===== src/rtl/spi_master_arbiter_if.sv =====
// Bundle between the requesters, the arbiter and one shared spi_master.
// The arbiter uses the slave view; the requester/spi_master side uses the master view.
interface spi_master_arbiter_if #(
   parameter int NUM_REQ                 = 4,
   parameter int SPI_DATA_WIDTH          = 8,
   parameter int SPI_CLOCK_DIVIDER_WIDTH = 5
);
   logic [NUM_REQ-1:0]                         i_req;
   logic [NUM_REQ-1:0]                         i_req_lock;
   logic [NUM_REQ*SPI_DATA_WIDTH-1:0]          i_req_data;
   logic [NUM_REQ-1:0]                         i_req_cpol;
   logic [NUM_REQ-1:0]                         i_req_cpha;
   logic [NUM_REQ*SPI_CLOCK_DIVIDER_WIDTH-1:0] i_req_div;
   logic [NUM_REQ-1:0]                         o_req_ack;
   logic [NUM_REQ-1:0]                         o_req_done;
   logic [SPI_DATA_WIDTH-1:0]                  o_rsp_data;
   logic                                       o_rsp_error;
   logic [NUM_REQ-1:0]                         o_grant;
   logic                                       o_spi_enable;
   logic                                       o_spi_cpol;
   logic                                       o_spi_cpha;
   logic [SPI_CLOCK_DIVIDER_WIDTH-1:0]         o_spi_div;
   logic [SPI_DATA_WIDTH-1:0]                  o_spi_data;
   logic [SPI_DATA_WIDTH-1:0]                  i_spi_data;
   logic                                       i_spi_done;
   logic                                       i_spi_busy;

   modport slave (
      input  i_req, i_req_lock, i_req_data, i_req_cpol, i_req_cpha, i_req_div,
      input  i_spi_data, i_spi_done, i_spi_busy,
      output o_req_ack, o_req_done, o_rsp_data, o_rsp_error, o_grant,
      output o_spi_enable, o_spi_cpol, o_spi_cpha, o_spi_div, o_spi_data
   );

   modport master (
      output i_req, i_req_lock, i_req_data, i_req_cpol, i_req_cpha, i_req_div,
      output i_spi_data, i_spi_done, i_spi_busy,
      input  o_req_ack, o_req_done, o_rsp_data, o_rsp_error, o_grant,
      input  o_spi_enable, o_spi_cpol, o_spi_cpha, o_spi_div, o_spi_data
   );
endinterface


===== src/rtl/spi_master_arbiter.sv =====
// Round-robin arbiter sharing one spi_master among NUM_REQ requesters,
// with locked bursts and a watchdog on the spi_master done pulse.
module spi_master_arbiter #(
   parameter int NUM_REQ                 = 4,
   parameter int SPI_DATA_WIDTH          = 8,
   parameter int SPI_CLOCK_DIVIDER_WIDTH = 5,
   parameter int TIMEOUT_WIDTH           = 16
) (
   input logic                 i_clock,
   input logic                 i_reset,
   spi_master_arbiter_if.slave bus
);
   localparam int IDX_W = (NUM_REQ > 1) ? $clog2(NUM_REQ) : 1;
   // Last WAIT count before the terminal value: the word times out on its 2**W-1'th WAIT cycle.
   localparam logic [TIMEOUT_WIDTH-1:0] WD_LAST = {{(TIMEOUT_WIDTH-1){1'b1}}, 1'b0};

   typedef enum logic [1:0] {S_IDLE, S_START, S_WAIT} state_t;

   state_t                             state_q, state_d;
   logic [IDX_W-1:0]                   owner_q, owner_d, last_q, last_d;
   logic [IDX_W-1:0]                   win_idx, cand;
   logic                               win_found;
   logic [TIMEOUT_WIDTH-1:0]           wd_q, wd_d;
   logic [NUM_REQ-1:0]                 grant_q, grant_d, ack_q, ack_d, done_q, done_d;
   logic [SPI_DATA_WIDTH-1:0]          rsp_data_q, rsp_data_d, data_q, data_d;
   logic                               rsp_error_q, rsp_error_d, enable_q, enable_d;
   logic                               cpol_q, cpol_d, cpha_q, cpha_d;
   logic [SPI_CLOCK_DIVIDER_WIDTH-1:0] div_q, div_d;

   logic [SPI_DATA_WIDTH-1:0]          req_data [NUM_REQ];
   logic [SPI_CLOCK_DIVIDER_WIDTH-1:0] req_div  [NUM_REQ];

   for (genvar g = 0; g < NUM_REQ; g++) begin : g_unpack
      assign req_data[g] = bus.i_req_data[g*SPI_DATA_WIDTH +: SPI_DATA_WIDTH];
      assign req_div[g]  = bus.i_req_div[g*SPI_CLOCK_DIVIDER_WIDTH +: SPI_CLOCK_DIVIDER_WIDTH];
   end

   function automatic logic [IDX_W-1:0] rr_idx(input logic [IDX_W-1:0] base, input int off);
      int s;
      s = (int'(base) + off) % NUM_REQ;
      return s[IDX_W-1:0];
   endfunction

   // Search starts one past the last served requester so nobody is starved.
   always_comb begin
      // NOTE: every variable written here gets a default first, so no path can infer a latch.
      win_found = 1'b0;
      win_idx   = '0;
      cand      = '0;
      for (int k = 1; k <= NUM_REQ; k++) begin
         cand = rr_idx(last_q, k);
         if (!win_found && bus.i_req[cand]) begin
            win_found = 1'b1;
            win_idx   = cand;
         end
      end
   end

   always_comb begin
      state_d     = state_q;
      owner_d     = owner_q;
      last_d      = last_q;
      wd_d        = wd_q;
      grant_d     = grant_q;
      ack_d       = '0;
      done_d      = '0;
      rsp_error_d = 1'b0;
      rsp_data_d  = rsp_data_q;
      enable_d    = 1'b0;
      cpol_d      = cpol_q;
      cpha_d      = cpha_q;
      div_d       = div_q;
      data_d      = data_q;
      unique case (state_q)
         S_IDLE: begin
            if (win_found && !bus.i_spi_busy) begin
               owner_d = win_idx;
               grant_d = NUM_REQ'(1) << win_idx;
               cpol_d  = bus.i_req_cpol[win_idx];
               cpha_d  = bus.i_req_cpha[win_idx];
               div_d   = req_div[win_idx];
               data_d  = req_data[win_idx];
               state_d = S_START;
            end
         end
         S_START: begin
            enable_d = 1'b1;
            ack_d    = grant_q;
            wd_d     = '0;
            state_d  = S_WAIT;
         end
         S_WAIT: begin
            wd_d = wd_q + 1'b1;
            if (bus.i_spi_done) begin
               rsp_data_d = bus.i_spi_data;
               done_d     = grant_q;
               // A locked, still-requesting owner keeps the bus; only its data is reloaded.
               if (bus.i_req_lock[owner_q] && bus.i_req[owner_q]) begin
                  data_d  = req_data[owner_q];
                  state_d = S_START;
               end else begin
                  grant_d = '0;
                  last_d  = owner_q;
                  state_d = S_IDLE;
               end
            end else if (wd_q == WD_LAST) begin
               done_d      = grant_q;
               rsp_error_d = 1'b1;
               grant_d     = '0;
               last_d      = owner_q;
               state_d     = S_IDLE;
            end
         end
         default: state_d = S_IDLE;
      endcase
   end

   always_ff @(posedge i_clock) begin
      // NOTE: registers take non-blocking assignments so every flop samples pre-edge values.
      if (i_reset) begin
         state_q     <= S_IDLE;
         owner_q     <= '0;
         last_q      <= IDX_W'(NUM_REQ - 1);
         wd_q        <= '0;
         grant_q     <= '0;
         ack_q       <= '0;
         done_q      <= '0;
         rsp_data_q  <= '0;
         rsp_error_q <= 1'b0;
         enable_q    <= 1'b0;
         cpol_q      <= 1'b0;
         cpha_q      <= 1'b0;
         div_q       <= '0;
         data_q      <= '0;
      end else begin
         state_q     <= state_d;
         owner_q     <= owner_d;
         last_q      <= last_d;
         wd_q        <= wd_d;
         grant_q     <= grant_d;
         ack_q       <= ack_d;
         done_q      <= done_d;
         rsp_data_q  <= rsp_data_d;
         rsp_error_q <= rsp_error_d;
         enable_q    <= enable_d;
         cpol_q      <= cpol_d;
         cpha_q      <= cpha_d;
         div_q       <= div_d;
         data_q      <= data_d;
      end
   end

   assign bus.o_grant      = grant_q;
   assign bus.o_req_ack    = ack_q;
   assign bus.o_req_done   = done_q;
   assign bus.o_rsp_data   = rsp_data_q;
   assign bus.o_rsp_error  = rsp_error_q;
   assign bus.o_spi_enable = enable_q;
   assign bus.o_spi_cpol   = cpol_q;
   assign bus.o_spi_cpha   = cpha_q;
   assign bus.o_spi_div    = div_q;
   assign bus.o_spi_data   = data_q;
endmodule


===== src/flat_wrapper.sv =====
// flat-port wrapper written by rule: the top's interface ports become plain ports
module spi_master_arbiter_flat 
#(
   parameter int NUM_REQ                 = 4,
   parameter int SPI_DATA_WIDTH          = 8,
   parameter int SPI_CLOCK_DIVIDER_WIDTH = 5,
   parameter int TIMEOUT_WIDTH           = 16
)
  (i_clock, i_reset, bus_i_req, bus_i_req_lock, bus_i_req_data, bus_i_req_cpol, bus_i_req_cpha, bus_i_req_div, bus_i_spi_data, bus_i_spi_done, bus_i_spi_busy, bus_o_req_ack, bus_o_req_done, bus_o_rsp_data, bus_o_rsp_error, bus_o_grant, bus_o_spi_enable, bus_o_spi_cpol, bus_o_spi_cpha, bus_o_spi_div, bus_o_spi_data);
  spi_master_arbiter_if #(.NUM_REQ(NUM_REQ), .SPI_DATA_WIDTH(SPI_DATA_WIDTH), .SPI_CLOCK_DIVIDER_WIDTH(SPI_CLOCK_DIVIDER_WIDTH)) bus_i ();
  input logic i_clock;
  input logic i_reset;
  input wire logic [$bits(bus_i.i_req)-1:0] bus_i_req;
  input wire logic [$bits(bus_i.i_req_lock)-1:0] bus_i_req_lock;
  input wire logic [$bits(bus_i.i_req_data)-1:0] bus_i_req_data;
  input wire logic [$bits(bus_i.i_req_cpol)-1:0] bus_i_req_cpol;
  input wire logic [$bits(bus_i.i_req_cpha)-1:0] bus_i_req_cpha;
  input wire logic [$bits(bus_i.i_req_div)-1:0] bus_i_req_div;
  input wire logic [$bits(bus_i.i_spi_data)-1:0] bus_i_spi_data;
  input wire logic [$bits(bus_i.i_spi_done)-1:0] bus_i_spi_done;
  input wire logic [$bits(bus_i.i_spi_busy)-1:0] bus_i_spi_busy;
  output wire logic [$bits(bus_i.o_req_ack)-1:0] bus_o_req_ack;
  output wire logic [$bits(bus_i.o_req_done)-1:0] bus_o_req_done;
  output wire logic [$bits(bus_i.o_rsp_data)-1:0] bus_o_rsp_data;
  output wire logic [$bits(bus_i.o_rsp_error)-1:0] bus_o_rsp_error;
  output wire logic [$bits(bus_i.o_grant)-1:0] bus_o_grant;
  output wire logic [$bits(bus_i.o_spi_enable)-1:0] bus_o_spi_enable;
  output wire logic [$bits(bus_i.o_spi_cpol)-1:0] bus_o_spi_cpol;
  output wire logic [$bits(bus_i.o_spi_cpha)-1:0] bus_o_spi_cpha;
  output wire logic [$bits(bus_i.o_spi_div)-1:0] bus_o_spi_div;
  output wire logic [$bits(bus_i.o_spi_data)-1:0] bus_o_spi_data;
  assign bus_i.i_req = bus_i_req;
  assign bus_i.i_req_lock = bus_i_req_lock;
  assign bus_i.i_req_data = bus_i_req_data;
  assign bus_i.i_req_cpol = bus_i_req_cpol;
  assign bus_i.i_req_cpha = bus_i_req_cpha;
  assign bus_i.i_req_div = bus_i_req_div;
  assign bus_i.i_spi_data = bus_i_spi_data;
  assign bus_i.i_spi_done = bus_i_spi_done;
  assign bus_i.i_spi_busy = bus_i_spi_busy;
  assign bus_o_req_ack = bus_i.o_req_ack;
  assign bus_o_req_done = bus_i.o_req_done;
  assign bus_o_rsp_data = bus_i.o_rsp_data;
  assign bus_o_rsp_error = bus_i.o_rsp_error;
  assign bus_o_grant = bus_i.o_grant;
  assign bus_o_spi_enable = bus_i.o_spi_enable;
  assign bus_o_spi_cpol = bus_i.o_spi_cpol;
  assign bus_o_spi_cpha = bus_i.o_spi_cpha;
  assign bus_o_spi_div = bus_i.o_spi_div;
  assign bus_o_spi_data = bus_i.o_spi_data;
  spi_master_arbiter #(.NUM_REQ(NUM_REQ), .SPI_DATA_WIDTH(SPI_DATA_WIDTH), .SPI_CLOCK_DIVIDER_WIDTH(SPI_CLOCK_DIVIDER_WIDTH), .TIMEOUT_WIDTH(TIMEOUT_WIDTH)) u_core (.i_clock(i_clock), .i_reset(i_reset), .bus(bus_i));
endmodule

===== config.mk =====
export PLATFORM = ihp-sg13g2
export DESIGN_NAME = spi_master_arbiter_flat
export DESIGN_NICKNAME = d
export VERILOG_FILES = /design/src/rtl/spi_master_arbiter_if.sv /design/src/rtl/spi_master_arbiter.sv /design/src/flat_wrapper.sv
export SDC_FILE = /design/constraint.sdc
export NUM_CORES = 1
export LEC_CHECK = 0
export BUFFER_PORTS_ARGS = -buffer_cell sg13g2_buf_2
export CORE_UTILIZATION = 40
export CTS_CLUSTER_SIZE = 7
export DETAILED_ROUTE_END_ITERATION = 7
export GPL_TIMING_DRIVEN = 0
export PLACE_DENSITY = 0.62
export SLEW_MARGIN = 10
export SYNTH_ARGS = -nofsm -noshare
export SYNTH_HDL_FRONTEND = slang
export SYNTH_SLANG_ARGS = --single-unit

===== constraint.sdc =====
create_clock -name i_clock -period 2.7 [get_ports i_clock]
set_clock_uncertainty 0.15 [all_clocks]
set_input_delay 0.135 -clock i_clock [delete_from_list [all_inputs] [get_ports i_clock]]
set_output_delay 0.135 -clock i_clock [all_outputs]
set_load 0.02 [all_outputs]

=== Word-level counts from Yosys, hierarchy flattened ===
Cells that the tools add are included.

* Input port bits: 80
* Word-level logic and storage cells: 118
* Latch bits: 0
* Output and inout bits: 37
* Bits in writable memories: 0
* Memories kept: 0
* Memory bits (read-only): 0
* Flip-flop bits (word level): 59

* Div/mod/pow operators: 0
* Eq/ne operators: 9
* Reduce and logical (&&, ||, !) cells: 22
* Bitwise gates (word level): 4
* Magnitude comparators: 8
* Multipliers: 0
* Multiplexer cells: 55
* $add $sub $neg: 5
* Shifts and indexed selects: 1

{| class="wikitable"
|+ Operators with widths
! kind !! count
|-
| 2-to-1 mux 8 bit || 7
|-
| binary-select mux 8 bit (select 2 bit) || 2
|-
| one-hot mux 16 bit (2 select lines) || 1
|-
| 2-to-1 mux 4 bit || 6
|-
| 2-to-1 mux 2 bit || 10
|-
| < comparator 2 x 3 -> 1 bit (second input constant) || 6
|-
| adder 16 x 1 -> 16 bit (second input constant) || 1
|-
| binary-select mux 1 bit (select 2 bit) || 8
|-
| equality test 16 bit (second input constant) || 1
|-
| one-hot mux 8 bit (2 select lines) || 1
|-
| 2-to-1 mux 1 bit || 15
|-
| binary-select mux 5 bit (select 2 bit) || 1
|-
| 2-to-1 mux 5 bit || 2
|-
| one-hot mux 4 bit (2 select lines) || 1
|-
| AND reduction 4 bit || 2
|-
| greater-or-equal comparator 3 bit (second input constant) || 2
|-
| NOT 2 -> 3 bit || 2
|-
| one-hot mux 2 bit (3 select lines) || 1
|-
| AND reduction 2 bit || 3
|-
| nonzero test 2 bit || 3
|-
| logical AND 1 bit || 5
|-
| adder 2 x 1 -> 2 bit (second input constant) || 2
|-
| adder 2 bit (second input constant) || 2
|-
| zero test 1 bit || 4
|-
| other kinds (12) || 16
|}

=== Depth between registers and ports, before layout ===
Gate-level depths: netlist (run 1).

* Word-level depth: 19
* Gate-level depth with buffers: 9

=== Least setup slack after synthesis (run 1) ===
OpenSTA, ideal clock, no wires.

* Kind: flip-flop to flip-flop
* Start: reg u_core.last_q[1]
* End: reg u_core.data_q[0], in the netlist u_core.bus.o_spi_data[0]
* Clock period less this slack: 1.383 ns
* Setup time: 0.132 ns
* Required time: 2.418 ns
* Setup slack: 1.317 ns
* Arrival time: 1.101 ns
* Path buffers: 3
* Stages on the path, launching flop included: 10
* Cells stage by stage: dfrbpq_1 buf_8 nand2_2 a21o_1 a221oi_1 buf_8 buf_16 mux2_2 a22oi_1 a221oi_1

* Cells in the longest elaborated chain, start to end: 19

{| class="wikitable"
|+ Ends and longest elaborated chain
! element !! line !! RTL
|-
| start, declared || spi_master_arbiter.sv:20 || <nowiki>logic [IDX_W-1:0] owner_q, owner_d, last_q, last_d;</nowiki>
|-
| start signal, assigned || spi_master_arbiter.sv:123 || <nowiki>last_q <= IDX_W'(NUM_REQ - 1);</nowiki>
|-
| start signal, assigned || spi_master_arbiter.sv:138 || <nowiki>last_q <= last_d;</nowiki>
|-
| adder 2 x 1 -> 2 bit || spi_master_arbiter.sv:40 || <nowiki>s = (int'(base) + off) % NUM_REQ;</nowiki>
|-
| binary-select mux 1 bit (select 2 bit) || spi_master_arbiter.sv:52 || <nowiki>if (!win_found && bus.i_req[cand]) begin</nowiki>
|-
| 2-to-1 mux 1 bit (not written as such) || spi_master_arbiter.sv:52 ||
|-
| 2-to-1 mux 1 bit || spi_master_arbiter.sv:52 ||
|-
| zero test 1 bit || spi_master_arbiter.sv:52 ||
|-
| logical AND 1 bit || spi_master_arbiter.sv:52 ||
|-
| 2-to-1 mux 1 bit || spi_master_arbiter.sv:52 ||
|-
| zero test 1 bit || spi_master_arbiter.sv:52 ||
|-
| [2 not listed] || -- ||
|-
| zero test 1 bit || spi_master_arbiter.sv:52 ||
|-
| logical AND 1 bit || spi_master_arbiter.sv:52 ||
|-
| 2-to-1 mux 2 bit || spi_master_arbiter.sv:52 ||
|-
| NOT 2 -> 3 bit (not written as such) || spi_master_arbiter.sv:82 || <nowiki>data_d = req_data[win_idx];</nowiki>
|-
| binary-select mux 8 bit (select 2 bit) || spi_master_arbiter.sv:82 ||
|-
| 2-to-1 mux 8 bit (not written as such) (2 in a row) || spi_master_arbiter.sv:82 ||
|-
| 2-to-1 mux 8 bit || spi_master_arbiter.sv:76 || <nowiki>if (win_found && !bus.i_spi_busy) begin</nowiki>
|-
| one-hot mux 8 bit (2 select lines) || spi_master_arbiter.sv:74 || <nowiki>unique case (state_q)</nowiki>
|-
| end signal, assigned || spi_master_arbiter.sv:149 || <nowiki>data_q <= data_d;</nowiki>
|-
| end, declared || spi_master_arbiter.sv:25 || <nowiki>logic [SPI_DATA_WIDTH-1:0] rsp_data_q, rsp_data_d, data_q, data_d;</nowiki>
|}

Several ways; a longest one is shown, not always the timed one. The select of a mux whose other input is x is not followed.
A chain may end at the register's enable or synchronous reset.

=== Worst setup path after layout (run 1) ===
* Start: reg u_core.last_q[1]
* End: reg u_core.cpha_q, in the netlist u_core.bus.o_spi_cpha

* Cells in the longest elaborated chain, start to end: 15

{| class="wikitable"
|+ Ends and longest elaborated chain
! element !! line !! RTL
|-
| adder 2 x 1 -> 2 bit || spi_master_arbiter.sv:40 ||
|-
| binary-select mux 1 bit (select 2 bit) || spi_master_arbiter.sv:52 ||
|-
| 2-to-1 mux 1 bit (not written as such) || spi_master_arbiter.sv:52 ||
|-
| 2-to-1 mux 1 bit || spi_master_arbiter.sv:52 ||
|-
| zero test 1 bit || spi_master_arbiter.sv:52 ||
|-
| logical AND 1 bit || spi_master_arbiter.sv:52 ||
|-
| 2-to-1 mux 1 bit || spi_master_arbiter.sv:52 ||
|-
| zero test 1 bit || spi_master_arbiter.sv:52 ||
|-
| logical AND 1 bit || spi_master_arbiter.sv:52 ||
|-
| 2-to-1 mux 1 bit || spi_master_arbiter.sv:52 ||
|-
| zero test 1 bit || spi_master_arbiter.sv:52 ||
|-
| logical AND 1 bit || spi_master_arbiter.sv:52 ||
|-
| 2-to-1 mux 2 bit or 2-to-1 mux 1 bit (tied branches) || spi_master_arbiter.sv:52 ||
|-
| binary-select mux 1 bit (select 2 bit) or logical AND 1 bit (tied branches) || spi_master_arbiter.sv:80, spi_master_arbiter.sv:76 ||
|-
| 2-to-1 mux 1 bit (not written as such) or AND reduction 2 bit (tied branches) || -- ||
|-
| end signal, assigned || spi_master_arbiter.sv:147 || <nowiki>cpha_q <= cpha_d;</nowiki>
|-
| end, declared || spi_master_arbiter.sv:27 || <nowiki>logic cpol_q, cpol_d, cpha_q, cpha_d;</nowiki>
|}

Several ways; a longest one is shown, not always the timed one. The select of a mux whose other input is x is not followed.

==> impl_metrics.tcl, run 1 <==
set metrics [dict create \
    antenna_found_initial 0 \
    multiInputGateArea_um2 3250 \
    crit_top_cell "buf_8" \
    fmax_ghz 0.464 \
    setup_viol_count_final 0 \
    die_h_um 163 \
    fill_cells 915 \
    synth_cells 391 \
    start_kind "flop" \
    cap_violations 0 \
    post_cts_resized 0 \
    ys_top_cells_by_count "dfrbpq_1 (59), nand2_1 (53), a21oi_1 (33)" \
    htree_levels 4 \
    wl_metal4_um 250 \
    area_delta_synth_final_pct 36.1 \
    grt_pass1_vias 3656 \
    syn_area_um2 6600 \
    rows 33 \
    post-route-min-period_ns 2.15 \
    ys_warn_count 1 \
    power.internal_w 0.00186 \
    synth_most_common_cell "dfrbpq_1" \
    clkTransAtPathRegs_ns 0.03 \
    rsz0062_at_grt "no" \
    rr_worst_depth 11 \
    crit_type "flop to flop" \
    diodes 0 \
    worst_pin_slew_ns 0.366 \
    ant_nets 0 \
    tap_cells 0 \
    power.leakage_nw 487 \
    slowest_delay_ns 0.38 \
    overflow 0 \
    hold_class "input pin to flop" \
    combPwrFrac 0.152 \
    die_w_um 163 \
    dp_worst_setup_slack_ns 0.702 \
    die_area_um2 26700 \
    outcome "finished with violations" \
    ir_drop_mv 5.03 \
    clock_power_share 0.309 \
    synth_ff_type "dfrbpq_1" \
    min_path_cells 2 \
    dr.pass1.iters 4 \
    cts_made_buffers 17 \
    wl_metal3_mm 7.39 \
    core-area_um2 16000 \
    wl_mm 16.1 \
    syn_avg_cell_area_um2 16.9 \
    portBuffers 115 \
    fin_util 0.562 \
    synth_top_area_share 0.438 \
    fin_crit_sh 0.798 \
    ys_seq_area_frac 0.438 \
    drive_gt1_frac 0.264 \
    cts_root_buffer "buf_4" \
    drv_fanout 1 \
    clk_latency_ns 0.33 \
    yosysTopAreaCell "dfrbpq_1" \
    violations "max-fanout violations" \
    drt_iter0_markers 171 \
    seqPwrFrac 0.539 \
    vias 3550 \
    grt_max_degree 17 \
    cts.path.max_buffers 2 \
    cp-end-kind "flop" \
    gr-usage-all-layers 0.0829 \
    clkSinkCount 59 \
    switchingPower_w 0.000435 \
    crit_slowest_cell "dlygate4sd3_1" \
    worstPathMaxFanout 8 \
    nets 706 \
    ios 117 \
    grt_pass1_wl_mm 24.8 \
    finalSetupTns_ns 0 \
    power-per-cell-area_nw_per_um2 255 \
    synthTopCellsByArea "dfrbpq_1 (44%), mux4_1 (9.2%), nand2_1 (5.8%), a21oi_1 (4.5%), mux2_2 (3.3%)" \
    slew_headroom 0.854 \
    hold_viol_final 0 \
    start_util 0.413 \
    gp_congestion 0.575 \
    drc 0 \
    regArea_um2 2890 \
    required_ns 2.75 \
    vias_per_cell 5.64 \
    cp_data_arrival_time_ns 2.20 \
    cp_cell_sequence "buf_8 > nand2_2 > a21o_1 > a221oi_1 > buf_8 > buf_16 > buf_1 > mux4_1 > dlygate4sd3_1 > nand2_1 > a21oi_1" \
    cts_tree "done" \
    synth_seq_cells 59 \
    hold_ws_ns 0.00867 \
    finalMaxSlewViolations 0 \
    layout_setup_ws_ns 0.546 \
    wl_per_cell_um 25.5 \
    metal2_length_mm 8.42 \
    netSwitchingFraction 0.190 \
    synth.distinct_cells 35 \
    hpwl_mm 12.6 \
]
[metrics by stage]
| step | total power (W) | cells | instance area (um^2) |
|---|---|---|---|
| finish | 0.00229 | 629 | 8990 |
| floorplan | 0.00145 | 449 | 7030 |
| global route | 0.00239 | 629 | 8990 |
| detailed placement | 0.00157 | 586 | 8230 |
| global placement | 0.00155 | 564 | 8070 |
| CTS | 0.00231 | 626 | 8940 |
[cells by family (layout without fill, tap and decap cells)]
group | Yosys count | count (layout) | synth area share
XOR/XNOR | 1 | 1 | 0.00220
AND/OR/NAND/NOR | 159 | 159 | 0.206
flip-flops | 59 | 59 | 0.438
multiplexers | 33 | 33 | 0.142
buffers and inverters | 50 | 230 | 0.0698
other | 1 | 59 | 0.00110
AO/OA/AOI/OAI | 88 | 88 | 0.141
[power by group through the flow]
stage	sequential (W)	combinational (W)	clock [W]
final	0.00124	0.000348	0.000708
after global routing	0.00124	0.000377	0.000771
after CTS	0.00124	0.000343	0.000729
after detailed placement	0.00125	0.000322	0
after global placement	0.00125	0.000308	0
after floorplan	0.00126	0.000188	0
[registers in the layout, indices dropped and copies added (netlist names), 4 cells and up]
signal                 cells
u_core.wd_q               16
u_core.bus.o_rsp_data      8
u_core.bus.o_spi_data      8
u_core.bus.o_spi_div       5
u_core.bus.o_grant         4
u_core.bus.o_req_ack       4
u_core.bus.o_req_done      4
[timing repair]
action | CTS | global route
setup endpoints to repair | 0 | 0
hold buffers | 18 | 3
setup buffers | 0 | 0
endpoints found under the hold margin | 15 | 2
[worst max-delay path: cells and delay by family (launching register included)]
family	cells	cell delay, ns
multiplexers	1	0.29
AO/OA/AOI/OAI	3	0.41
flip-flops	1	0.19
buffers and inverters	5	0.92
AND/OR/NAND/NOR	2	0.08
[layout by cell type (no fill, tap or decap), types with 3 or more instances in the layout]
master / netlist / layout
nand2_2: 3 / 3
buf_4: 3 / 4
buf_1: 15 / 37
mux4_1: 16 / 16
nand4_1: 4 / 4
buf_2: 5 / 120
o21ai_1: 15 / 15
mux2_1: 6 / 6
nor2_1: 28 / 28
nor3_1: 10 / 10
tiehi: 1 / 59
and2_1: 12 / 12
nor2b_1: 8 / 8
inv_1: 23 / 28
mux2_2: 11 / 11
dlygate4sd3_1: 0 / 21
nor4_1: 9 / 9
nand2b_1: 3 / 3
a21o_1: 11 / 11
nor2_2: 4 / 4
a21oi_1: 33 / 33
nand2_1: 53 / 53
dfrbpq_1: 59 / 59
buf_8: 2 / 18
nand3_1: 17 / 17
a221oi_1: 9 / 9
a22oi_1: 18 / 18
[routing by layer]
| metal | global-route usage | vias up | part of all wire |
|---|---|---|---|
| Metal2 | 0.206 | 1616 | 0.52 |
| Metal5 | 0 | - | 0 |
| Metal1 | - | 1879 | - |
| Metal3 | 0.133 | 55 | 0.46 |
| Metal4 | 0 | 0 | 0.016 |
[final cells by class]
class / count / share of cell area
Buffer: 27 / 0.0373
Clock buffer: 17 / 0.0436
Clock inverter: 5 / 0.00303
Inverter: 23 / 0.0139
Multi-Input combinational cell: 281 / 0.361
Sequential cell: 59 / 0.321
Tie cell: 59 / 0.0476
Timing Repair Buffer: 158 / 0.172
[worst paths after layout]
path	from	slack (ns)	endpoint
max	u_core.last_q[1]$_SDFFE_PP1P_	0.55	u_core.bus.o_spi_cpha$_SDFFE_PP0P_
max reg2reg	u_core.last_q[1]$_SDFFE_PP1P_	0.55	u_core.bus.o_spi_cpha$_SDFFE_PP0P_
min	i_reset	0.009	u_core.bus.o_spi_enable$_SDFF_PP0_
min reg2reg	u_core.bus.o_spi_cpol$_SDFFE_PP0P_	0.15	u_core.bus.o_spi_cpol$_SDFFE_PP0P_
(Power assumes the default switching activity.)
==> inputs of run 2 (changes only) <==
- clock period: 2.7 -> 2.01 ns (I/O delays scaled with it)
==> impl_metrics.tcl, run 2 (synthesis gave the netlist of run 1 again) <==
set metrics [dict create \
    ir_drop_mv 6.77 \
    placedCellCount 586 \
    die_w_um 163 \
    hpwl_mm 12.6 \
    required_ns 2.05 \
    vias 3860 \
    finalSetupTns_ns 0 \
    crit-reg2reg-launch "u_core.last_q[1]$_SDFFE_PP1P_" \
    grt_max_degree 17 \
    clkSinkCount 59 \
    cp-end-kind "flop" \
    fin_crit_sh 0.939 \
    start_kind "flop" \
    nets 757 \
    regArea_um2 2890 \
    wl_mm 17.6 \
    power_w 0.00315 \
    largest-register "u_core.wd_q" \
    place_area_um2 8230 \
    portBuffers 115 \
    largest_reg_flops 16 \
    drv_fanout 1 \
    vias_per_cell 5.68 \
    die_area_um2 26700 \
    worst_pin_slew_ns 0.369 \
    crit_slowest_cell "dlygate4sd3_1" \
    ant_nets 0 \
    multiInputGateArea_um2 3250 \
    final_common_cell "buf_2" \
    post-route-min-period_ns 1.89 \
    final_cells 680 \
    core-area_um2 16000 \
    power-per-cell-area_nw_per_um2 322 \
    slew_headroom 0.853 \
    gr-usage-all-layers 0.0900 \
    power.leakage_nw 457 \
    dr.pass1.iters 4 \
    worstPathMaxFanout 7 \
    cts_tree "done" \
    hold_viol_final 0 \
    cts_made_buffers 17 \
    dp_worst_setup_slack_ns 0.0116 \
    rows 33 \
    drt_iter0_markers 230 \
    outcome "finished with violations" \
    die_h_um 163 \
    drc 0 \
    tap_cells 0 \
    cap_violations 0 \
    gp_congestion 0.575 \
    wl_per_cell_um 25.9 \
    rsz0062_at_grt "no" \
    cts.path.max_buffers 2 \
    crit_type "flop to flop" \
    fmax_ghz 0.530 \
    hold_class "input pin to flop" \
    ios 117 \
    violations "max-fanout violations" \
    grt_pass1_wl_mm 26.8 \
    diodes 0 \
    drive_gt1_frac 0.247 \
    slowest_delay_ns 0.38 \
    startpoint "u_core.last_q[1]$_SDFFE_PP1P_" \
    fill_cells 847 \
    clkTransAtPathRegs_ns 0.03 \
    start_util 0.413 \
    htree_levels 4 \
    clk_latency_ns 0.33 \
    area_delta_synth_final_pct 48.1 \
    stdcell_area_um2 9780 \
    setup_viol_count_final 0 \
    layout_setup_ws_ns 0.123 \
    cp_data_arrival_time_ns 1.93 \
    finalMaxSlewViolations 0 \
    grt_pass1_vias 3870 \
    cts_root_buffer "buf_4" \
    overflow 0 \
    cp_cell_sequence "buf_8 > nand2_2 > a21o_1 > a221oi_1 > buf_8 > buf_16 > mux2_2 > dlygate4sd3_1 > a22oi_1 > a221oi_1" \
    antenna_found_initial 0 \
    layout_common_cells "buf_2 (121), dlygate4sd3_1 (67), dfrbpq_1 (59), tiehi (59), nand2_1 (53)" \
    hp-start "bus_i_req_data[25]" \
]
## run 2: cell count changes in the layout (fill, tap and decap cells not counted)
cell,previous run,this run
buf_1,37,41
dlygate4sd3_1,21,67
nor2_1,28,27
nor2_2,4,5
buf_2,120,121
## run 2: worst paths after layout
| path | end | slack, ns | depth (start not counted) |
|---|---|---|---|
| max | u_core.bus.o_spi_data[0]$_SDFFE_PP0P_ | 0.12 | 10 |
| min | u_core.bus.o_spi_data[1]$_SDFFE_PP0P_ | 0.007 | 4 |
| max reg2reg | u_core.bus.o_spi_data[0]$_SDFFE_PP0P_ | 0.12 | 10 |
| min reg2reg | u_core.bus.o_req_done[1]$_SDFF_PP0_ | 0.15 | 1 |
## run 2: report_power, final
part | total [W] | switching [W] | internal [W]
registers | 0.00166 | 0.0000159 | 0.00165
clock network | 0.000953 | 0.000348 | 0.000605
logic | 0.000536 | 0.000239 | 0.000297
total | 0.00315 | 0.000603 | 0.00255
## run 2: timing repair
item,4_1_cts,5_1_grt
endpoints found under the setup margin,1,8
hold buffers,67,0
endpoints found under the hold margin,37,0
resized for setup,0,2
pin swaps,1,1
setup buffers,0,5
## run 2: layout make-up
class / instances / share of cell area
multi-input cells: 281 / 0.332
flip-flops and latches: 59 / 0.295
repair buffers: 209 / 0.239
tie cells: 59 / 0.0438
clock buffers: 17 / 0.0401
plain buffers: 27 / 0.0343
inverters: 23 / 0.0128
clock inverters: 5 / 0.00278
## run 2: layer usage
layer | global-route usage | part of all wire | routed length, um | up-vias
Metal1 | - | - | - | 1980
Metal2 | 0.234 | 0.54 | 9420 | 1789
Metal3 | 0.137 | 0.44 | 7690 | 91
Metal4 | 0 | 0.027 | 475 | 0
Metal5 | 0 | 0 | 0 | -
## run 2: worst max-delay path, delay by kind of cell, from the launching register on
family	cells	cell delay [ns]
buffers and inverters	4	0.70
AOI/OAI and AO/OA	4	0.52
DFF	1	0.19
muxes	1	0.16
and+or+nand+nor	1	0.04
## run 2: through the flow
stage / utilization / hold slack, ns
after floorplan: - / 0.0563
after global placement: 0.505 / 0.123
after detailed placement: 0.515 / 0.128
after CTS: 0.609 / 0.000308
after global routing: 0.612 / 0.0126
final: 0.612 / 0.00700
==> inputs of run 3 (changes only) <==
==> constraint.sdc (replaced) <==
create_clock -name i_clock -period 2.01 [get_ports i_clock]
set_clock_uncertainty 0.15 [all_clocks]
set_input_delay 0.201 -clock i_clock [delete_from_list [all_inputs] [get_ports i_clock]]
set_output_delay 0.201 -clock i_clock [all_outputs]
set_load 0.02 [all_outputs]
==> impl_metrics.tcl, run 3 (synthesis gave the netlist of run 1 again) <==
set metrics [dict create \
    metal2_length_mm 8.27 \
    clock_power_share 0.311 \
    layout_common_cells "buf_2 (121), dfrbpq_1 (59), tiehi (59)" \
    hold_ws_ns 0.0570 \
    finalSetupTns_ns 0 \
    wl_per_cell_um 25.6 \
    portBuffers 115 \
    largest-register "u_core.wd_q" \
    drv_fanout 1 \
    crit_top_cell "buf_4" \
    power_w 0.00306 \
    area_delta_synth_final_pct 34.0 \
    gr-usage-all-layers 0.0826 \
    outcome "finished with violations" \
    cts_made_buffers 17 \
    seqPwrFrac 0.542 \
    switchingPower_w 0.000583 \
    drt_iter0_markers 205 \
    dr.pass1.iters 4 \
    cap_violations 0 \
    core-area_um2 16000 \
    crit_slowest_cell "buf_1" \
    ios 117 \
    worst_pin_slew_ns 0.369 \
    reg2reg_to "u_core.bus.o_spi_data[5]$_SDFFE_PP0P_" \
    cp-end-kind "flop" \
    clkTransAtPathRegs_ns 0.03 \
    rows 33 \
    worst-path-buf-inv 6 \
    cp_num_cells 12 \
    grt_pass1_vias 3629 \
    rr_worst_depth 12 \
    slew_headroom 0.853 \
    dp_worst_setup_slack_ns 0.0116 \
    slowest_delay_ns 0.19 \
    hold_class "input pin to flop" \
    cts.path.max_buffers 2 \
    grt_pass1_wl_mm 24.6 \
    wl_mm 16.0 \
    fmax_ghz 0.548 \
    start_kind "flop" \
    vias_per_cell 5.69 \
    cts_tree "done" \
    diodes 0 \
    required_ns 2.04 \
    antenna_found_initial 0 \
    die_w_um 163 \
    reg2reg_slack_ns 0.18 \
    clk_latency_ns 0.33 \
    power.leakage_nw 491 \
    cts_root_buffer "buf_4" \
    htree_levels 4 \
    tap_cells 0 \
    gp_congestion 0.575 \
    die_area_um2 26700 \
    overflow 0 \
    ant_nets 0 \
    crit_type "flop to flop" \
    startpoint "u_core.state_q[0]$_SDFFE_PP0P_" \
    fin_crit_sh 0.908 \
    violations "max-fanout violations" \
    power-per-cell-area_nw_per_um2 346 \
    wl_metal3_mm 7.40 \
    power.internal_w 0.00248 \
    grt_max_degree 17 \
    hold_viol_final 0 \
    drc 0 \
    hpwl_mm 12.6 \
    setup_viol_count_final 0 \
    final_common_cell "buf_2" \
    crit-reg2reg-launch "u_core.state_q[0]$_SDFFE_PP0P_" \
    cp_data_arrival_time_ns 1.86 \
    start_util 0.413 \
    post-route-min-period_ns 1.83 \
    nets 700 \
    finalMaxSlewViolations 0 \
    die_h_um 163 \
    wl_metal4_um 279 \
    combPwrFrac 0.147 \
    clkSinkCount 59 \
    ir_drop_mv 6.77 \
    worstPathMaxFanout 8 \
    largest_reg_flops 16 \
    cp_cell_sequence "buf_4 > buf_1 > nor2b_1 > buf_4 > nand2_2 > buf_2 > nor2_1 > nor2_2 > buf_4 > buf_1 > a21oi_1 > a221oi_1" \
    hp-start "bus_i_spi_busy" \
    min_path_cells 5 \
    rsz0062_at_grt "no" \
    vias 3545 \
    netSwitchingFraction 0.191 \
    holdPathEnd "u_core.bus.o_spi_div[4]$_SDFFE_PP0P_" \
    drive_gt1_frac 0.270 \
    layout_setup_ws_ns 0.185 \
    cp_top_family "buffers and inverters" \
]
## run 3: cell count changes in the layout (fill, tap and decap cells not counted)
cell and delta:
dlygate4sd3_1 -57
## run 3: area by class of cell
class | instances | area (um^2)
Fill cell | 931 | 7130
Multi-Input combinational cell | 281 | 3250
Sequential cell | 59 | 2890
Timing Repair Buffer | 152 | 1400
Tie cell | 59 | 428
Clock buffer | 17 | 392
Buffer | 27 | 336
Inverter | 23 | 125
Clock inverter | 5 | 27.2
## run 3: repair_timing
item	4_1_cts	5_1_grt
setup buffers	0	5
resized for setup	0	2
pin swaps	1	1
hold buffers	10	0
setup endpoints to repair	1	8
hold endpoints to repair	10	0
## run 3: power groups by stage
stage | clock (W) | combinational (W) | sequential [W]
2_1_floorplan | 0 | 0.000252 | 0.00170
3_3_place_gp | 0 | 0.000414 | 0.00167
3_5_place_dp | 0 | 0.000433 | 0.00168
5_1_grt | 0.00104 | 0.000489 | 0.00166
6_report | 0.000952 | 0.000449 | 0.00166
4_1_cts | 0.000980 | 0.000446 | 0.00166
## run 3: worst register-to-register path, delay by kind of cell, from the launching register on
kind	cells	stage delay [ns]
AO/OA/AOI/OAI	2	0.20
buffers and inverters	6	0.83
flip-flops	1	0.17
AND/OR/NAND/NOR	4	0.33
## run 3: through the flow
| stage | instance area, um^2 | std cells | util |
|---|---|---|---|
| floorplan | 7030 | 449 | - |
| global placement | 8070 | 564 | 0.505 |
| detailed placement | 8230 | 586 | 0.515 |
| CTS | 8810 | 618 | 0.551 |
| global route | 8850 | 623 | 0.554 |
| finish | 8850 | 623 | 0.554 |
## run 3: metal layers
| metal | GRT usage | vias up | share of wire |
|---|---|---|---|
| Metal5 | 0 | - | 0 |
| Metal4 | 0 | 0 | 0.017 |
| Metal2 | 0.205 | 1624 | 0.52 |
| Metal3 | 0.133 | 53 | 0.46 |
| Metal1 | - | 1868 | - |
## run 3: how the worst max path moves through the flow
stage,slack (ns),to
2_1_floorplan,0.63,u_core.bus.o_spi_data[0]$_SDFFE_PP0P_
3_3_place_gp,0.40,u_core.bus.o_spi_data[7]$_SDFFE_PP0P_
3_5_place_dp,0.01,u_core.bus.o_spi_data[5]$_SDFFE_PP0P_
4_1_cts,0.005,u_core.bus.o_spi_data[5]$_SDFFE_PP0P_
5_1_grt,0.02,u_core.bus.o_spi_data[5]$_SDFFE_PP0P_
6_report,0.18,u_core.bus.o_spi_data[5]$_SDFFE_PP0P_
